The PDK used here is ASAP7 with modified .lib files: the timing, capacitance and power values were changed, while the .lef, .gds and wire RC files are unchanged. All results below are for the modified .lib, and differ from what the original PDK gives.

--- config.mk ---
export PLATFORM = asap7
export DESIGN_NAME = ebc_event_arbiter
export DESIGN_NICKNAME = d
export VERILOG_FILES = /design/src/rtl/ebc_event_arbiter.sv
export SDC_FILE = /design/constraint.sdc
export NUM_CORES = 1
export LEC_CHECK = 0
export ABC_AREA = 1
export BC_NLDM_LIB_FILES = /design/modified/asap7sc7p5t_AO_RVT_FF_nldm_211120.lib /design/modified/asap7sc7p5t_INVBUF_RVT_FF_nldm_220122.lib /design/modified/asap7sc7p5t_OA_RVT_FF_nldm_211120.lib /design/modified/asap7sc7p5t_SIMPLE_RVT_FF_nldm_211120.lib /design/modified/asap7sc7p5t_SEQ_RVT_FF_nldm_220123.lib
export BUFFER_PORTS_ARGS = -buffer_cell BUFx2_ASAP7_75t_R
export CORE_MARGIN = 1
export CORE_UTILIZATION = 40
export CORNER = BC
export CTS_BUF_LIST = BUFx16f_ASAP7_75t_R
export DETAILED_ROUTE_END_ITERATION = 16
export MAX_ROUTING_LAYER = M5
export PLACE_DENSITY_LB_ADDON = 0.2
export SETUP_SLACK_MARGIN = 2.0
export SLEW_MARGIN = 20
export SYNTH_ARGS = -nofsm -noshare
export SYNTH_HDL_FRONTEND = slang
export SYNTH_SLANG_ARGS = --single-unit
--- constraint.sdc ---
# times in ps, capacitances in fF
create_clock -name clk_i -period 265 [get_ports clk_i]
set_input_delay 0 -clock clk_i [delete_from_list [all_inputs] [get_ports clk_i]]
set_output_delay 0 -clock clk_i [all_outputs]
set_load 1 [all_outputs]
--- src/rtl/ebc_event_arbiter.sv ---
// ebc_event_arbiter
// Round-robin arbiter for the event output path of the event-based camera.
// Each accepted arbitration stamps the winning pixel-group ID with the
// wall_clock timestamp sampled in that cycle. It then presents {id, timestamp}
// downstream under a valid/ready handshake.
//
// Parameters:
//   NUM_REQ  number of requesters (2..32)
//   SIZE     timestamp / event counter width
//   ID_W     event ID width
// Ports:
//   clk_i, reset_i    clock, asynchronous active-high reset
//   req_i             level requests, held until granted
//   timestamp_i       wall_clock timestamp, sampled at arbitration
//   gnt_o             one-hot grant, one-cycle pulse per accepted arbitration
//   event_valid_o     event valid
//   event_ready_i     downstream ready
//   event_id_o        index of the granted requester
//   event_ts_o        timestamp captured for the event
//   event_cnt_o       handshaken event count (wraps)
//   busy_o            high while an event is being offered (SEND)
module ebc_event_arbiter #(
  parameter int NUM_REQ = 8,
  parameter int SIZE    = 32,
  parameter int ID_W    = $clog2(NUM_REQ)
) (
  input  logic               clk_i,
  input  logic               reset_i,
  input  logic [NUM_REQ-1:0] req_i,
  input  logic [SIZE-1:0]    timestamp_i,
  output logic [NUM_REQ-1:0] gnt_o,
  output logic               event_valid_o,
  input  logic               event_ready_i,
  output logic [ID_W-1:0]    event_id_o,
  output logic [SIZE-1:0]    event_ts_o,
  output logic [SIZE-1:0]    event_cnt_o,
  output logic               busy_o
);

  typedef enum logic {IDLE, SEND} state_e;

  state_e               state_q, state_d;
  logic [ID_W-1:0]      ptr_q, ptr_d;
  logic [NUM_REQ-1:0]   gnt_q, gnt_d;
  logic                 valid_q, valid_d;
  logic [ID_W-1:0]      id_q, id_d;
  logic [SIZE-1:0]      ts_q, ts_d;
  logic [SIZE-1:0]      cnt_q, cnt_d;

  logic [NUM_REQ-1:0]   arb;
  logic                 win_found;
  logic [ID_W-1:0]      win_id;
  logic [ID_W-1:0]      win_nxt;
  logic                 hs;
  logic                 accept;

  // The requester granted this cycle still has req_i high (it drops one cycle
  // later), so its bit is masked to avoid granting the same event twice.
  assign arb = req_i & ~gnt_q;
  assign hs  = valid_q & event_ready_i;

  // Rotating priority scan: start at ptr_q and wrap through NUM_REQ-1 -> 0.
  always_comb begin
    int idx;
    win_found = 1'b0;
    win_id    = '0;
    idx       = 0;
    for (int i = 0; i < NUM_REQ; i++) begin
      idx = int'(ptr_q) + i;
      if (idx >= NUM_REQ) idx = idx - NUM_REQ;
      if (!win_found && arb[idx[ID_W-1:0]]) begin
        win_found = 1'b1;
        win_id    = idx[ID_W-1:0];
      end
    end
  end

  // NUM_REQ need not be a power of two, so wrap the pointer explicitly.
  assign win_nxt = (win_id == ID_W'(NUM_REQ - 1)) ? '0 : win_id + 1'b1;

  always_comb begin
    state_d = state_q;
    accept  = 1'b0;
    cnt_d   = cnt_q;
    case (state_q)
      IDLE: begin
        if (win_found) begin
          accept  = 1'b1;
          state_d = SEND;
        end
      end
      SEND: begin
        // No re-arbitration while stalled; the pending event holds.
        if (hs) begin
          cnt_d = cnt_q + SIZE'(1);
          if (win_found) accept  = 1'b1;
          else           state_d = IDLE;
        end
      end
      default: state_d = IDLE;
    endcase
  end

  always_comb begin
    ptr_d   = ptr_q;
    id_d    = id_q;
    ts_d    = ts_q;
    gnt_d   = '0;
    valid_d = (state_d == SEND);
    if (accept) begin
      ptr_d = win_nxt;
      id_d  = win_id;
      ts_d  = timestamp_i;   // raw capture; wall_clock wraps pass through
      gnt_d = NUM_REQ'(1) << win_id;
    end
  end

  always_ff @(posedge clk_i or posedge reset_i) begin
    if (reset_i) begin
      state_q <= IDLE;
      ptr_q   <= '0;
      gnt_q   <= '0;
      valid_q <= 1'b0;
      id_q    <= '0;
      ts_q    <= '0;
      cnt_q   <= '0;
    end else begin
      state_q <= state_d;
      ptr_q   <= ptr_d;
      gnt_q   <= gnt_d;
      valid_q <= valid_d;
      id_q    <= id_d;
      ts_q    <= ts_d;
      cnt_q   <= cnt_d;
    end
  end

  assign gnt_o         = gnt_q;
  assign event_valid_o = valid_q;
  assign event_id_o    = id_q;
  assign event_ts_o    = ts_q;
  assign event_cnt_o   = cnt_q;
  assign busy_o        = (state_q == SEND);

endmodule

--- asap7_excerpts/config.mk ---
# Some lines of asap7/config.mk
# The design's config.mk overrides what is set with ?=.
export DONT_USE_CELLS          = *x1p*_ASAP7* *xp*_ASAP7*
export DONT_USE_CELLS          += SDF* ICG*
export PLACE_DENSITY ?= 0.60
export MIN_ROUTING_LAYER       ?= M2
export MIN_CLK_ROUTING_LAYER   ?= M4
export MAX_ROUTING_LAYER       ?= M7
--- asap7_excerpts/tech.lef ---
# Some lines of asap7/lef/asap7_tech_1x_201209.lef
LAYER M2
  TYPE ROUTING ;
  DIRECTION HORIZONTAL ;
  WIDTH 0.018 ;
  PITCH 0.045 0.036 ;
END M2
LAYER M3
  TYPE ROUTING ;
  DIRECTION VERTICAL ;
  PITCH 0.036 ;
  WIDTH 0.018 ;
END M3
LAYER M4
  TYPE ROUTING ;
  DIRECTION HORIZONTAL ;
  PITCH 0.048 ;
  WIDTH 0.024 ;
END M4
LAYER M5
  TYPE ROUTING ;
  DIRECTION VERTICAL ;
  PITCH 0.048 ;
  WIDTH 0.024 ;
END M5
LAYER M6
  TYPE ROUTING ;
  DIRECTION HORIZONTAL ;
  PITCH 0.064 ;
  WIDTH 0.032 ;
END M6
LAYER M7
  TYPE ROUTING ;
  DIRECTION VERTICAL ;
  PITCH 0.064 ;
  WIDTH 0.032 ;
  TYPE ROUTING ;
  DIRECTION VERTICAL ;
END M7
# Some lines of asap7/lef/asap7sc7p5t_28_R_1x_220121a.lef
SITE asap7sc7p5t
  CLASS CORE ;
  SIZE 0.054 BY 0.270 ;
END asap7sc7p5t
--- asap7_excerpts/setRC.tcl ---
# Some lines of asap7/setRC.tcl
# Resistance in kohm and capacitance in fF, per um of wire. Final timing uses extracted values instead.
set_layer_rc -layer M2 -resistance 4.62311E-02 -capacitance 1.84542E-01
set_layer_rc -layer M3 -resistance 3.63251E-02 -capacitance 1.53955E-01
set_layer_rc -layer M4 -resistance 2.03083E-02 -capacitance 1.89434E-01
set_layer_rc -layer M5 -resistance 1.93005E-02 -capacitance 1.71593E-01
set_layer_rc -layer M6 -resistance 1.18619E-02 -capacitance 1.76146E-01
set_layer_rc -layer M7 -resistance 1.25311E-02 -capacitance 1.47030E-01
set_wire_rc -signal -resistance 3.23151E-02 -capacitance 1.73323E-01
set_wire_rc -clock -resistance 5.13971E-02 -capacitance 1.44549E-01
--- asap7_excerpts/modified/cells.lib ---
/* modified .lib: these are not the original PDK's values */
/* An excerpt, not the whole library; the values are the modified ones that the flow read. It holds,
   for a selection of cell families, the type with the most instances after synthesis of run 1. It
   also covers part of the worst setup path after layout of run 1. Some of that path's arcs have
   their delay table, with only the index points near the path's slews and loads. Further tables are
   examples, with their first few index points only. Units and nominal conditions, the same in each
   file, are given once. Other cells, attributes and tables are omitted. */
/* /design/modified/asap7sc7p5t_AO_RVT_FF_nldm_211120.lib (modified) */
library (asap7sc7p5t_AO_RVT_FF_nldm_211120) {
  delay_model : table_lookup;
  capacitive_load_unit (1,ff);
  leakage_power_unit : "1pW";
  time_unit : "1ps";
  voltage_unit : "1V";
  input_threshold_pct_fall : 50;
  input_threshold_pct_rise : 50;
  nom_voltage : 0.77;
  output_threshold_pct_fall : 50;
  output_threshold_pct_rise : 50;
  slew_lower_threshold_pct_fall : 10;
  slew_lower_threshold_pct_rise : 10;
  slew_upper_threshold_pct_fall : 90;
  slew_upper_threshold_pct_rise : 90;
  lu_table_template (delay_template_7x7_x1) {
    variable_1 : input_net_transition;
    variable_2 : total_output_net_capacitance;
  }
  cell (AO21x1_ASAP7_75t_R) {
    area : 0.08748;
    leakage_power () {
      value : 61.5113;
    }
    pin (Y) {
      direction : output;
      function : "(A1 * A2) + (B)";
      timing () {
        related_pin : "A1";
        timing_sense : positive_unate;
        timing_type : combinational;
        cell_rise (delay_template_7x7_x1) {
          index_1 ("5, 10");
          index_2 ("0.72, 1.44");
          values ( \
            "11.198, 13.2638", \
            "11.9953, 14.0645" \
          );
        }
      }
    }
    pin (A1) {
      direction : input;
      capacitance : 0.595208;
    }
    pin (A2) {
      direction : input;
      capacitance : 0.608806;
    }
    pin (B) {
      direction : input;
      capacitance : 0.609084;
    }
  }
}
/* /design/modified/asap7sc7p5t_INVBUF_RVT_FF_nldm_220122.lib (modified) */
library (asap7sc7p5t_INVBUF_RVT_FF_nldm_211120) {
  lu_table_template (delay_template_7x7_x1) {
    variable_1 : input_net_transition;
    variable_2 : total_output_net_capacitance;
  }
  power_lut_template (power_template_7x7_x1) {
    variable_1 : input_transition_time;
    variable_2 : total_output_net_capacitance;
  }
  cell (BUFx3_ASAP7_75t_R) {
    area : 0.08748;
    leakage_power () {
      value : 91.3255;
    }
    pin (Y) {
      direction : output;
      function : "A";
      timing () {
        related_pin : "A";
        timing_sense : positive_unate;
        timing_type : combinational;
        cell_rise (delay_template_7x7_x1) {
          index_1 ("20, 40");
          index_2 ("2.88, 5.76, 11.52, 23.04");
          values ( \
            "13.4712, 15.7037, 19.757, 27.6783", \
            "16.2689, 18.5266, 22.651, 30.5372" \
          );
        }
      }
    }
    pin (A) {
      direction : input;
      capacitance : 0.617227;
    }
  }
  cell (INVx1_ASAP7_75t_R) {
    area : 0.04374;
    leakage_power () {
      value : 35.2255;
    }
    pin (Y) {
      direction : output;
      function : "!A";
      internal_power () {
        related_pin : "A";
        rise_power (power_template_7x7_x1) {
          index_1 ("5, 10, 20");
          index_2 ("0.72, 1.44, 2.88");
          values ( \
            "0.129575, 0.13345, 0.13663", \
            "0.124758, 0.12709, 0.129451", \
            "0.126441, 0.127352, 0.128112" \
          );
        }
      }
    }
    pin (A) {
      direction : input;
      capacitance : 0.464927;
    }
  }
  cell (INVx3_ASAP7_75t_R) {
    area : 0.0729;
    pin (Y) {
      direction : output;
      function : "!A";
      timing () {
        related_pin : "A";
        timing_sense : negative_unate;
        timing_type : combinational;
        cell_fall (delay_template_7x7_x1) {
          index_1 ("20, 40, 80");
          index_2 ("2.88, 5.76, 11.52");
          values ( \
            "4.03614, 5.66901, 8.18898", \
            "5.08453, 7.28277, 10.6408", \
            "6.35829, 9.30177, 13.7922" \
          );
        }
      }
    }
    pin (A) {
      direction : input;
      capacitance : 1.33243;
    }
  }
}
/* /design/modified/asap7sc7p5t_OA_RVT_FF_nldm_211120.lib (modified) */
library (asap7sc7p5t_OA_RVT_FF_nldm_211120) {
  lu_table_template (delay_template_7x7_x1) {
    variable_1 : input_net_transition;
    variable_2 : total_output_net_capacitance;
  }
  cell (OA21x2_ASAP7_75t_R) {
    area : 0.10206;
    leakage_power () {
      value : 97.0823;
    }
    pin (Y) {
      direction : output;
      function : "(A1 * B) + (A2 * B)";
      timing () {
        related_pin : "A2";
        timing_sense : positive_unate;
        timing_type : combinational;
        cell_rise (delay_template_7x7_x1) {
          index_1 ("40, 80, 160");
          index_2 ("1.44, 2.88, 5.76");
          values ( \
            "15.2121, 16.9271, 19.8552", \
            "18.4727, 20.2161, 23.1528", \
            "22.5215, 24.4191, 27.4406" \
          );
        }
      }
    }
    pin (A1) {
      direction : input;
      capacitance : 0.426666;
    }
    pin (A2) {
      direction : input;
      capacitance : 0.447458;
    }
    pin (B) {
      direction : input;
      capacitance : 0.439061;
    }
  }
}
/* /design/modified/asap7sc7p5t_SIMPLE_RVT_FF_nldm_211120.lib (modified) */
library (asap7sc7p5t_SIMPLE_RVT_FF_nldm_250407) {
  lu_table_template (delay_template_7x7) {
    variable_1 : input_net_transition;
    variable_2 : total_output_net_capacitance;
  }
  power_lut_template (power_template_7x7) {
    variable_1 : input_transition_time;
    variable_2 : total_output_net_capacitance;
  }
  cell (AND3x1_ASAP7_75t_R) {
    area : 0.08748;
    cell_leakage_power : 43.848;
    leakage_power () {
      value : 43.848;
    }
    pin (Y) {
      direction : output;
      function : "(A * B * C)";
      timing () {
        related_pin : "A";
        timing_sense : positive_unate;
        timing_type : combinational;
        cell_rise (delay_template_7x7) {
          index_1 ("5, 10");
          index_2 ("0.72, 1.44, 2.88");
          values ( \
            "12.9879, 15.0987, 18.7031", \
            "14.0233, 16.1224, 19.7212" \
          );
        }
      }
    }
    pin (A) {
      direction : input;
      capacitance : 0.437726;
    }
    pin (B) {
      direction : input;
      capacitance : 0.410339;
    }
    pin (C) {
      direction : input;
      capacitance : 0.432429;
    }
  }
  cell (NAND2x1_ASAP7_75t_R) {
    area : 0.08748;
    cell_leakage_power : 72.2926;
    leakage_power () {
      value : 72.2926;
    }
    pin (Y) {
      direction : output;
      function : "(!A) + (!B)";
      timing () {
        related_pin : "A";
        timing_sense : negative_unate;
        timing_type : combinational;
        cell_fall (delay_template_7x7) {
          index_1 ("20, 40, 80");
          index_2 ("2.88, 5.76, 11.52");
          values ( \
            "6.99127, 10.2672, 16.5535", \
            "8.36044, 12.1, 18.7049", \
            "10.0902, 14.7016, 22.2947" \
          );
        }
      }
      internal_power () {
        related_pin : "B";
        rise_power (power_template_7x7) {
          index_1 ("5, 10, 20");
          index_2 ("0.72, 1.44");
          values ( \
            "0.238273, 0.260509", \
            "0.217319, 0.236611", \
            "0.209911, 0.221452" \
          );
        }
      }
    }
    pin (A) {
      direction : input;
      capacitance : 0.776866;
    }
    pin (B) {
      direction : input;
      capacitance : 0.777996;
    }
  }
  cell (NOR2x1_ASAP7_75t_R) {
    area : 0.08748;
    cell_leakage_power : 41.7443;
    leakage_power () {
      value : 41.7443;
    }
    pin (Y) {
      direction : output;
      function : "(!A * !B)";
      timing () {
        related_pin : "A";
        timing_sense : negative_unate;
        timing_type : combinational;
        cell_rise (delay_template_7x7) {
          index_1 ("5, 10, 20");
          index_2 ("0.72, 1.44, 2.88");
          values ( \
            "5.90341, 7.54702, 10.7617", \
            "6.96379, 8.65986, 11.8906", \
            "8.3299, 10.3521, 13.942" \
          );
        }
      }
    }
    pin (A) {
      direction : input;
      capacitance : 0.795291;
    }
    pin (B) {
      direction : input;
      capacitance : 0.806059;
    }
  }
  cell (OR4x1_ASAP7_75t_R) {
    area : 0.10206;
    cell_leakage_power : 49.1689;
    leakage_power () {
      value : 49.1689;
    }
    pin (Y) {
      direction : output;
      function : "(A) + (B) + (C) + (D)";
      timing () {
        related_pin : "A";
        timing_sense : positive_unate;
        timing_type : combinational;
        cell_fall (delay_template_7x7) {
          index_1 ("5, 10, 20");
          index_2 ("1.44, 2.88, 5.76");
          values ( \
            "12.5331, 14.9348, 18.9739", \
            "13.0702, 15.4666, 19.5054", \
            "14.4425, 16.8364, 20.8785" \
          );
        }
      }
    }
    pin (A) {
      direction : input;
      capacitance : 0.637222;
    }
    pin (B) {
      direction : input;
      capacitance : 0.595236;
    }
    pin (C) {
      direction : input;
      capacitance : 0.593964;
    }
    pin (D) {
      direction : input;
      capacitance : 0.61153;
    }
  }
  cell (TIEHIx1_ASAP7_75t_R) {
    area : 0.04374;
    cell_leakage_power : 0.683228;
    leakage_power () {
      value : 0.683228;
    }
    pin (H) {
      direction : output;
      function : "1";
    }
  }
  cell (XOR2x2_ASAP7_75t_R) {
    area : 0.16038;
    cell_leakage_power : 130.908;
    leakage_power () {
      value : 130.908;
    }
    pin (Y) {
      direction : output;
      function : "(A * !B) + (!A * B)";
      timing () {
        related_pin : "A";
        timing_sense : non_unate;
        timing_type : combinational;
        cell_rise (delay_template_7x7) {
          index_1 ("5, 10");
          index_2 ("1.44, 2.88, 5.76");
          values ( \
            "16.1949, 18.0074, 21.0928", \
            "17.2236, 19.039, 22.1238" \
          );
        }
      }
    }
    pin (A) {
      direction : input;
      capacitance : 0.85641;
    }
    pin (B) {
      direction : input;
      capacitance : 0.930296;
    }
  }
}
/* /design/modified/asap7sc7p5t_SEQ_RVT_FF_nldm_220123.lib (modified) */
library (asap7sc7p5t_SEQ_RVT_FF_nldm_220123) {
  lu_table_template (delay_template_7x7) {
    variable_1 : input_net_transition;
    variable_2 : total_output_net_capacitance;
  }
  power_lut_template (passive_power_template_7x1) {
    variable_1 : input_transition_time;
  }
  cell (DFFASRHQNx1_ASAP7_75t_R) {
    area : 0.37908;
    leakage_power () {
      value : 198.298;
    }
    pin (QN) {
      direction : output;
      function : "IQN";
      timing () {
        related_pin : "CLK";
        timing_sense : non_unate;
        timing_type : rising_edge;
        cell_rise (delay_template_7x7) {
          index_1 ("5, 10");
          index_2 ("5.76, 11.52, 23.04");
          values ( \
            "36.3892, 47.0902, 67.0995", \
            "37.3811, 48.1061, 68.0726" \
          );
        }
      }
    }
    pin (CLK) {
      direction : input;
      capacitance : 0.392459;
      internal_power () {
        when : "(!D * !RESETN * !SETN * !QN)";
        rise_power (passive_power_template_7x1) {
          index_1 ("5, 10");
          values ( \
            "0.24753, 0.243948" \
          );
        }
      }
    }
    pin (D) {
      direction : input;
      capacitance : 0.486275;
    }
    pin (RESETN) {
      direction : input;
      capacitance : 0.626269;
    }
    pin (SETN) {
      direction : input;
      capacitance : 0.908279;
    }
    ff (IQN,IQNN) {
      clear : "!SETN";
      clocked_on : "CLK";
      next_state : "!D";
      preset : "!RESETN";
    }
  }
}
Results with the modified .lib:
; Use of the excerpt's cells after synthesis of run 1
[synth_cells_by_type]
columns = cell_type, count, total_area_um2
row1 = INVx1, 157, 6.867
row2 = NAND2x1, 148, 12.947
row3 = DFFASRHQNx1, 79, 29.947
row4 = OA21x2, 35, 3.572
row5 = XOR2x2, 26, 4.170
row6 = OR4x1, 20, 2.041
row7 = NOR2x1, 18, 1.575
row8 = AO21x1, 10, 0.875
row9 = AND3x1, 5, 0.437
row10 = BUFx3, 4, 0.350
row11 = INVx3, 3, 0.219
row12 = TIEHIx1, 1, 0.044
row13 = other types (19), 89, 12.349
row14 = all cells, 595, 75.393

; Slew, load and delay along the final worst setup path of run 1
; Extracted parasitics: loads include the wires, and delays are computed at the effective capacitance, not at the whole load.
[layout_launch]
path_type = register to register
launch_clock_arrival_ps = 26.9
[layout_path_arcs]
columns = cell_type, arc, edge_in_out, input_wire_delay_ps, input_transition_ps, fanout, load_cap_fF, cell_delay_ps, t_out_ps
row1 = DFFASRHQNx1, CLK -> QN, rise -> rise, 0.0, 5.9, 7, 8.17, 40.6, 67.4
row2 = BUFx3, A -> Y, rise -> rise, 1.1, 39.2, 11, 10.94, 21.1, 89.6
row3 = NAND2x1, A -> Y, rise -> fall, 0.6, 21.3, 3, 2.99, 7.1, 97.3
row4 = NAND2x2, A -> Y, fall -> rise, 0.2, 14.1, 10, 10.17, 11.6, 109.1
row5 = INVx3, A -> Y, rise -> fall, 1.6, 21.1, 7, 6.25, 5.8, 116.5
row6 = NAND2x1, A -> Y, fall -> rise, 0.4, 7.8, 2, 1.99, 6.5, 123.4
row7 = NAND3x1, B -> Y, rise -> fall, 0.2, 9.3, 1, 1.06, 4.3, 127.9
row8 = NAND2x1, B -> Y, fall -> rise, 0.1, 5.5, 2, 2.06, 5.4, 133.4
row9 = NAND3x1, B -> Y, rise -> fall, 0.2, 9.4, 3, 2.22, 5.6, 139.2
row10 = INVx1, A -> Y, fall -> rise, 0.2, 10.0, 2, 2.19, 5.2, 144.7
row11 = NAND3x1, A -> Y, rise -> fall, 0.1, 7.7, 3, 2.16, 4.8, 149.6
row12 = OR4x1, A -> Y, fall -> fall, 0.3, 8.5, 2, 2.51, 14.6, 164.4
row13 = NAND2x2, B -> Y, fall -> rise, 0.2, 10.0, 16, 13.70, 11.8, 176.4
row14 = BUFx6f, A -> Y, rise -> rise, 2.5, 27.8, 56, 40.18, 21.1, 200.0
row15 = OA21x2, A2 -> Y, rise -> rise, 9.7, 47.6, 1, 0.68, 14.9, 224.7
row16 = BUFx2, A -> Y, rise -> rise, 0.1, 4.9, 1, 0.77, 9.0, 233.7
[layout_capture]
arrival_time_ps = 233.8
required_time_ps = 283.3
path_slack_ps = 49.4

Results with the modified .lib:
==> flow_summary.yaml, run 1 <==
status:
  status: "complete, but fails checks"
  violations: "hold timing"
finish:
  fillCellCount: 1026
  layout_common_cells: "196 x BUFx2, 158 x INVx1, 148 x NAND2x1, 79 x DFFASRHQNx1, 79 x TIEHIx1"
  num_antenna_cells: 0
  layout-drive-gt1-share_pct: 33.1
  syn_to_final_growth_pct: 30.2
  mostFrequentLayoutCell: "BUFx2"
  final_nets: 913
  instances_no_fill: 974
  ff_latch_area_um2: 29.9
  multi_input_area_um2: 36.6
route:
  first_pass_iters: 4
  wl_per_cell_um: 1.56
  ant_nets: 0
  drc: 0
  wl_m4_um: 91
  drt_iter0_markers: 99
  wl_m2_um: 570
  wl_m3_um: 769
  wl_mm: 1.52
  vias: 5588
  viasPerCell: 5.74
yosys:
  synth_area_per_cell_um2: 0.127
  synthArstFlopShare_pct: 100
  synth_flop_cell: "DFFASRHQNx1"
  synthDistinctLibCells: 31
  syn-cell-area_um2: 75.4
  synth-seq-area-share_pct: 39.7
  yosys_warnings: 1
  synth-seq-cells: 79
  synthCells: 595
floorplan:
  ios: 120
  row_count: 50
  dieArea_um2: 247
  initial_core_util_pct: 40.9
  coreArea_um2: 184
  die_x_um: 15.7
  die_h_um: 15.7
grt:
  grt_usage_pct: 9.96
  grt_pass1_wl_mm: 2.49
  first_global_vias: 5588
  grt_start_max_net_pins: 57
  gr-total-overflow: 0
clock_tree:
  cts.htree.levels: 3
  clk_latency_ps: 27
  cts_buffer_depth: 2
  cts_resized: 0
  cts_buffers: 9
  cts_tree: "done"
  clk_pin_slew_ps: 8
  cts.sinks: 79
  cts_root_buf: "BUFx16f"
sta:
  setup_viol: 0
  finalSetupTns_ps: 0
  relSlewSlack_pct: 61.4
  clock.fmax_ghz: 4.64
  rsz0062_at_grt: "no"
  hold_violations: 1
  finalCriticalPeriod_ps: 216
  worst_pin_slew_ps: 123
  min_period_over_period_pct: 81.3
  final_max_slew_viol_count: 0
  skew_ps: 2.83
  whs_ps: -0.0275
place:
  dp_hpwl_mm: 1.18
  place_inst: 882
  portBuffers: 119
  gp_congestion: 0.620
hold_path:
  hp-start: "timestamp_i[20]"
  hp-class: "in2reg"
  min_to: "event_ts_o[20]$_DFFE_PP0P_"
  holdPathStages: 4
power_and_ir_drop:
  leakage_nw: 48.1
  power_density_nw_per_um2: 23500
  peakVddDrop_uv: 5900
setup_path:
  required_ps: 283
  worst-setup-path-type: "reg2reg"
  worstRegToRegCells: 15
  arrival_ps: 234
  start_kind: "register"
  cp-end-kind: "register"
  rrSetupSlack_ps: 49
  cp_max_fo: 56
  r2r-end: "event_ts_o[16]$_DFFE_PP0P_"
  r2r_start: "ptr_q[0]$_DFFE_PP0P_"
flow_run:
  max_cap_violations: 0
-- routing by layer --
layer / share of wire [%] / vias up / global-route usage [%]
M1: - / 2248 / -
M2: 38 / 2996 / 16.3
M3: 51 / 260 / 15.9
M4: 6.0 / 84 / 1.87
M5: 5.6 / 0 / 3.19
M6: 0 / 0 / -
M7: 0 / - / -
-- cell type report --
type | count | share of cell area, %
inverter | 163 | 7.44
clock buffer | 9 | 2.94
tap | 100 | 2.97
clock inverter | 6 | 0.431
multi-input combinational | 339 | 37.3
sequential | 79 | 30.5
timing repair buffer | 199 | 14.9
tie | 79 | 3.52
-- Yosys cell counts, types with 2 or more instances --
master	count	area share (%)
OR2x2	2	0.23
XOR2x2	26	5.5
OR5x1	3	0.46
AO21x1	10	1.2
AND3x1	5	0.58
BUFx6f	3	0.58
NAND2x2	3	0.58
BUFx2	4	0.39
DFFASRHQNx1	79	40
OA21x2	35	4.7
NAND2x1	148	17
OAI21x1	12	1.9
INVx2	2	0.15
NAND3x1	47	10
BUFx3	4	0.46
INVx3	3	0.29
OR3x1	3	0.35
INVx1	157	9.1
NOR2x1	18	2.1
OR4x1	20	2.7
-- worst max-delay path by stage --
stage	startpoint	to	slack [ps]	depth (start not counted)
after global routing	ptr_q[0]$_DFFE_PP0P_	event_ts_o[21]$_DFFE_PP0P_	40	15
after global placement	ptr_q[0]$_DFFE_PP0P_	event_ts_o[15]$_DFFE_PP0P_	68	14
final	ptr_q[0]$_DFFE_PP0P_	event_ts_o[16]$_DFFE_PP0P_	49	15
after detailed placement	ptr_q[0]$_DFFE_PP0P_	event_ts_o[13]$_DFFE_PP0P_	64	14
after CTS	ptr_q[0]$_DFFE_PP0P_	event_ts_o[16]$_DFFE_PP0P_	53	15
after floorplan	ptr_q[0]$_DFFE_PP0P_	event_id_o[2]$_DFFE_PP0P_	116	12
-- state kept, by name, summed over array words and instances (netlist names) --
| name | flops |
|---|---|
| event_id_o | 3 |
| gnt_o | 8 |
| ptr_q | 3 |
| event_ts_o | 32 |
| event_valid_o | 1 |
| event_cnt_o | 32 |
-- report_power, final --
part           internal, mW  total (mW)  switching, mW
Combinational         0.581        1.36          0.778
Clock                 0.304       0.466          0.161
Sequential            0.381       0.479         0.0980
-- logic make-up (layout without fill, tap and decap cells) --
| kind of cell | Yosys count | count (layout) | share of synthesized area (%) |
|---|---|---|---|
| simple gates | 252 | 252 | 34.6 |
| other cells | 1 | 79 | 0.0580 |
| flops | 79 | 79 | 39.7 |
| buf+inv | 176 | 377 | 11.6 |
| compound gates | 60 | 60 | 8.24 |
| xor+xnor | 27 | 27 | 5.74 |
-- worst max-delay path, cell delays in order, from the launching register on --
cell and delay, ps:
DFFASRHQNx1 41, BUFx3 21, NAND2x1 7, NAND2x2 12, INVx3 6, NAND2x1 7, NAND3x1 4, NAND2x1 5
NAND3x1 6, INVx1 5, NAND3x1 5, OR4x1 15, NAND2x2 12, BUFx6f 21, OA21x2 15, BUFx2 9
-- stage by stage --
step	util [%]	cell area, um^2	worst slack [ps]	total power, mW
floorplan	-	78.8	116	1.62
CTS	53.2	98.2	53.0	2.32
finish	53.2	98.2	49.4	2.30
detailed placement	48.4	89.3	64.0	1.81
global route	53.2	98.2	39.8	2.41
global placement	48.4	89.3	67.8	1.80
-- repair_timing --
action                                  CTS  global route
setup buffers                             0             0
endpoints found under the hold margin    40             0
hold buffers                             77             0
endpoints found under the setup margin    0             0
Power figures use the tool's default switching activity.
==> run 2: changes to the inputs <==
==> constraint.sdc (replaced) <==
# times in ps, capacitances in fF
create_clock -name clk_i -period 190 [get_ports clk_i]
set_input_delay 0 -clock clk_i [delete_from_list [all_inputs] [get_ports clk_i]]
set_output_delay 0 -clock clk_i [all_outputs]
set_load 1 [all_outputs]
Results with the modified .lib:
==> run 2 against run 1 <==
  * The flow now finishes without violations
  * Combinational power grew 44%
  * Critical path depth is the same
  * Die area is the same
  * Sequential share of layout area shrank 0.56 points
  * Clock power grew 42%
  * Global-route usage grew 0.29 points
  * Total power grew 42%
  * Final cell count grew 2.3%
  * Largest cell class unchanged
  * Largest power group unchanged
  * Highest routed layer unchanged
==> flow_summary.yaml, run 2 (synthesized netlist as in run 1, its figures left out) <==
place:
  portBuffers: 119
  pre_cts_ws_ps: 19.5
  gp_congestion: 0.626
  dp_hpwl_mm: 1.20
  place_area_um2: 89.7
floorplan:
  row_count: 50
  die_h_um: 15.7
  coreArea_um2: 184
  ios: 120
  dieArea_um2: 247
  die_x_um: 15.7
  initial_core_util_pct: 40.9
clock_tree:
  cts_tree: "done"
  cts_root_buf: "BUFx16f"
  cts_buffers: 9
  cts.htree.levels: 3
  cts_resized: 0
  cts_buffer_depth: 2
  clk_pin_slew_ps: 6
  cts.sinks: 79
  clk_latency_ps: 28
sta:
  rsz0062_at_grt: "no"
  fin_ws_ps: 7.90
  clock.fmax_ghz: 5.49
  final_max_slew_viol_count: 0
  finalCriticalPeriod_ps: 182
  setup_viol: 0
  finalSetupTns_ps: 0
  hold_violations: 0
  relSlewSlack_pct: 75.3
  whs_ps: 0.797
  worst_pin_slew_ps: 79.0
  skew_ps: 2.71
  min_period_over_period_pct: 95.8
power_and_ir_drop:
  netSwitchingFraction_pct: 44.7
  internal-power_mw: 1.81
  clockPowerShare_pct: 20.2
  p_total_mw: 3.27
  leakage_nw: 49.0
  power.switching_mw: 1.46
  peakVddDrop_uv: 10500
  power_density_nw_per_um2: 32700
  pwr-share-seq_pct: 19.8
  p_comb_share_pct: 60.0
status:
  status: "completed"
route:
  drt_iter0_markers: 90
  viasPerCell: 5.72
  wl_m2_um: 575
  first_pass_iters: 3
  vias: 5693
  wl_m4_um: 99
  wl_per_cell_um: 1.56
  wl_m3_um: 797
  ant_nets: 0
  drc: 0
  wl_mm: 1.56
setup_path:
  required_ps: 208
  arrival_ps: 200
  cp-end-kind: "register"
  rrSetupSlack_ps: 8
  r2r_start: "ptr_q[1]$_DFFE_PP0P_"
  cp_max_fo: 32
  cpMaxStageDelayCell: "DFFASRHQNx1"
  crit_start: "ptr_q[1]$_DFFE_PP0P_"
  cp.buffers_inverters: 5
  crit_family: "simple AND/OR/NAND/NOR gates"
  worst-setup-path-type: "reg2reg"
  cp_cell_sequence: "INVx3 > NAND2x1 > NAND2x2 > INVx3 > NAND2x1 > NAND3x1 > NAND2x1 > NAND3x1 > INVx1 > NAND3x1 > OR4x1 > NAND2x2 > BUFx6f > OA21x2 > BUFx2"
  r2r-end: "event_ts_o[0]$_DFFE_PP0P_"
  start_kind: "register"
  worstRegToRegCells: 15
  slowest_delay_ps: 36
finish:
  syn_to_final_growth_pct: 32.7
  num_antenna_cells: 0
  final_nets: 934
  layout_common_cells: "211 x BUFx2, 158 x INVx1, 148 x NAND2x1, 79 x DFFASRHQNx1, 79 x TIEHIx1"
  mostFrequentLayoutCell: "BUFx2"
  fin_area_um2: 100
  layout-drive-gt1-share_pct: 34.7
grt:
  grt_start_max_net_pins: 52
  gr-total-overflow: 0
  grt_usage_pct: 10.3
  top_usage_layer: "M3"
  use_m2_pct: 16.4
  use_m3_pct: 16.8
  grt_pass1_wl_mm: 2.57
  grt.m4_usage_pct: 2.22
  first_global_vias: 5712
flow_run:
  max_cap_violations: 0
hold_path:
  min_to: "event_ts_o[26]$_DFFE_PP0P_"
  holdPathStages: 4
  hp-class: "in2reg"
  hp-start: "timestamp_i[26]"
## run 2: how the worst max path moves through the flow
| stage | slack [ps] | endpoint | cells after the start |
|---|---|---|---|
| floorplan | 41 | event_id_o[2]$_DFFE_PP0P_ | 12 |
| global placement | 22 | event_ts_o[16]$_DFFE_PP0P_ | 14 |
| detailed placement | 20 | event_ts_o[15]$_DFFE_PP0P_ | 14 |
| CTS | 10 | event_ts_o[9]$_DFFE_PP0P_ | 15 |
| global route | 2 | event_ts_o[0]$_DFFE_PP0P_ | 15 |
| finish | 8 | event_ts_o[0]$_DFFE_PP0P_ | 15 |
## run 2: layout make-up
cell class                 count  area [um^2]
multi-input combinational    339         36.6
sequential                    79         29.9
fill                         965         84.4
clock buffer                   9         2.89
tie                           79         3.46
inverter                     163         7.30
tap                          100         2.92
clock inverter                 7        0.525
timing repair buffer         220         16.3
## run 2: timing repair
action,4_1_cts,5_1_grt
hold endpoints to repair,70,3
setup buffers,0,2
hold buffers,89,3
endpoints found under the setup margin,0,16
## run 2: worst reg2reg max path, stage by stage (launching register included)
cell and delay [ps]:
DFFASRHQNx1 36, INVx3 9, NAND2x1 7, NAND2x2 10, INVx3 6, NAND2x1 7, NAND3x1 4, NAND2x1 5
NAND3x1 6, INVx1 5, NAND3x1 5, OR4x1 14, NAND2x2 9, BUFx6f 17, OA21x2 23, BUFx2 9
## run 2: power groups by stage
stage,registers (mW),clock network [mW],logic [mW]
after floorplan,0.617,0,1.64
after global placement,0.651,0,1.88
after detailed placement,0.652,0,1.89
after CTS,0.650,0.666,1.96
after global routing,0.656,0.686,2.08
final,0.649,0.661,1.96
## run 2: stage by stage
stage | util, % | instances
3_3_place_gp | 48.6 | 886
4_1_cts | 54.0 | 991
3_5_place_dp | 48.6 | 886
5_1_grt | 54.2 | 996
6_report | 54.2 | 996
2_1_floorplan | - | 673
## run 2: routing by layer
layer	up-vias	share of wire, %
M7	-	0
M6	0	0
M5	0	5.5
M4	88	6.4
M3	276	51
M2	3038	37
M1	2291	-
==> run 3: changes to the inputs <==
--- a/config.mk
+++ b/config.mk
@@ -14,8 +14,9 @@
 export CTS_BUF_LIST = BUFx16f_ASAP7_75t_R
 export DETAILED_ROUTE_END_ITERATION = 16
 export MAX_ROUTING_LAYER = M5
-export PLACE_DENSITY_LB_ADDON = 0.2
+export PLACE_DENSITY_LB_ADDON = 0.05
 export SETUP_SLACK_MARGIN = 2.0
+export SKIP_LAST_GASP = 1
 export SLEW_MARGIN = 20
 export SYNTH_ARGS = -nofsm -noshare
 export SYNTH_HDL_FRONTEND = slang
Results with the modified .lib:
==> run 3 against run 2 <==
  * Worst hold slack gained 4.2 ps
  * Combinational power about the same
  * Fmax up 0.11%
  * Count of clock-buffer cells in the layout grew 1
  * Critical path type unchanged
  * Largest power group unchanged
==> flow_summary.yaml, run 3 (synthesized netlist as in run 1, its figures left out) <==
status:
  status: "completed"
setup_path:
  rrSetupSlack_ps: 8
  start_kind: "register"
  r2r_start: "ptr_q[0]$_DFFE_PP0P_"
  cp.buffers_inverters: 5
  cpMaxStageDelayCell: "DFFASRHQNx1"
  required_ps: 209
  slowest_delay_ps: 38
  crit_family: "simple AND/OR/NAND/NOR gates"
  cp-end-kind: "register"
  r2r-end: "event_ts_o[31]$_DFFE_PP0P_"
  worst-setup-path-type: "reg2reg"
  worstRegToRegCells: 15
  arrival_ps: 201
  cp_max_fo: 25
  cp_cell_sequence: "INVx5 > NAND2x1 > NAND2x2 > INVx3 > NAND2x1 > NAND3x1 > NAND2x1 > NAND3x1 > INVx1 > NAND3x1 > OR4x1 > NAND2x2 > BUFx6f > OA21x2 > BUFx2"
floorplan:
  coreArea_um2: 184
  die_x_um: 15.7
  row_count: 50
  initial_core_util_pct: 40.9
  die_h_um: 15.7
  ios: 120
  dieArea_um2: 247
place:
  pre_cts_ws_ps: 15.3
  gp_congestion: 0.629
  dp_hpwl_mm: 1.20
  place_area_um2: 89.8
  place_inst: 888
  portBuffers: 119
finish:
  syn_to_final_growth_pct: 34.7
  fillCellCount: 1089
  mostFrequentLayoutCell: "BUFx2"
  layout_common_cells: "217 x BUFx2, 158 x INVx1, 148 x NAND2x1, 79 x DFFASRHQNx1, 79 x TIEHIx1"
  fin_area_um2: 102
  multi_input_area_um2: 36.6
  layout-drive-gt1-share_pct: 35.2
  final_nets: 941
  num_antenna_cells: 0
  ff_latch_area_um2: 29.9
  instances_no_fill: 1003
  finish.utilization_pct: 55.0
sta:
  setup_viol: 0
  relSlewSlack_pct: 59.4
  min_period_over_period_pct: 95.7
  rsz0062_at_grt: "yes"
  worst_pin_slew_ps: 130
  whs_ps: 4.98
  skew_ps: 3.28
  hold_violations: 0
  clock.fmax_ghz: 5.50
  final_max_slew_viol_count: 0
  fin_ws_ps: 8.09
  finalCriticalPeriod_ps: 182
grt:
  grt_pass1_wl_mm: 2.57
  gr-total-overflow: 0
  grt_usage_pct: 10.4
  grt_start_max_net_pins: 80
  first_global_vias: 5532
clock_tree:
  clk_latency_ps: 29
  cts.htree.levels: 3
  cts_root_buf: "BUFx16f"
  cts.sinks: 79
  cts_buffer_depth: 2
  cts_buffers: 9
  cts_tree: "done"
  clk_pin_slew_ps: 7
power_and_ir_drop:
  power_density_nw_per_um2: 33100
  peakVddDrop_uv: 8790
  leakage_nw: 49.6
route:
  wl_mm: 1.56
  first_pass_iters: 4
  vias: 5624
  wl_per_cell_um: 1.55
  drc: 0
  viasPerCell: 5.61
  ant_nets: 0
  drt_iter0_markers: 79
hold_path:
  hp-class: "in2async"
flow_run:
  max_cap_violations: 0
run 3: routing by layer:
layer	GRT usage, %	vias to the layer above	routed length (um)
M1	-	2305	-
M2	17.3	3032	617
M3	16.2	201	776
M4	2.32	86	89
M5	3.00	0	74
M6	-	0	0
M7	-	-	0
run 3: power breakdown:
part	switching [mW]	internal [mW]
combinational	1.11	0.863
sequential	0.119	0.531
clock	0.258	0.480
total	1.49	1.87
run 3: worst max path at each step:
stage	slack, ps	to	cells past startpoint	from
finish	8	event_ts_o[31]$_DFFE_PP0P_	15	ptr_q[0]$_DFFE_PP0P_
global route	-0.1	event_ts_o[17]$_DFFE_PP0P_	15	ptr_q[0]$_DFFE_PP0P_
detailed placement	15	event_id_o[2]$_DFFE_PP0P_	14	ptr_q[0]$_DFFE_PP0P_
CTS	6	event_ts_o[9]$_DFFE_PP0P_	15	ptr_q[0]$_DFFE_PP0P_
floorplan	41	event_id_o[2]$_DFFE_PP0P_	12	ptr_q[0]$_DFFE_PP0P_
global placement	18	event_id_o[2]$_DFFE_PP0P_	14	ptr_q[0]$_DFFE_PP0P_
run 3: final cells by class:
cell class,count,share of cell area [%]
Sequential cell,79,29.5
Clock buffer,10,3.16
Multi-Input combinational cell,339,36.1
Tap cell,100,2.87
Timing Repair Buffer,227,16.6
Inverter,163,7.20
Clock inverter,6,1.19
Tie cell,79,3.40
run 3: metrics by stage:
stage	total power, mW	setup TNS, ps
6_report	3.36	0
3_3_place_gp	2.55	0
4_1_cts	3.39	0
3_5_place_dp	2.56	0
2_1_floorplan	2.26	0
5_1_grt	3.53	-0.406
run 3: timing repair:
item,CTS,global route
hold buffers,98,0
setup buffers,0,1
hold endpoints to repair,37,0
resized for setup,0,1
endpoints found under the setup margin,0,30
run 3: worst reg2reg max path: stages, from the launching register on:
cell and delay [ps]:
DFFASRHQNx1 38, INVx5 9, NAND2x1 6, NAND2x2 10, INVx3 7, NAND2x1 6, NAND3x1 4, NAND2x1 5
NAND3x1 6, INVx1 5, NAND3x1 5, OR4x1 15, NAND2x2 10, BUFx6f 17, OA21x2 18, BUFx2 9
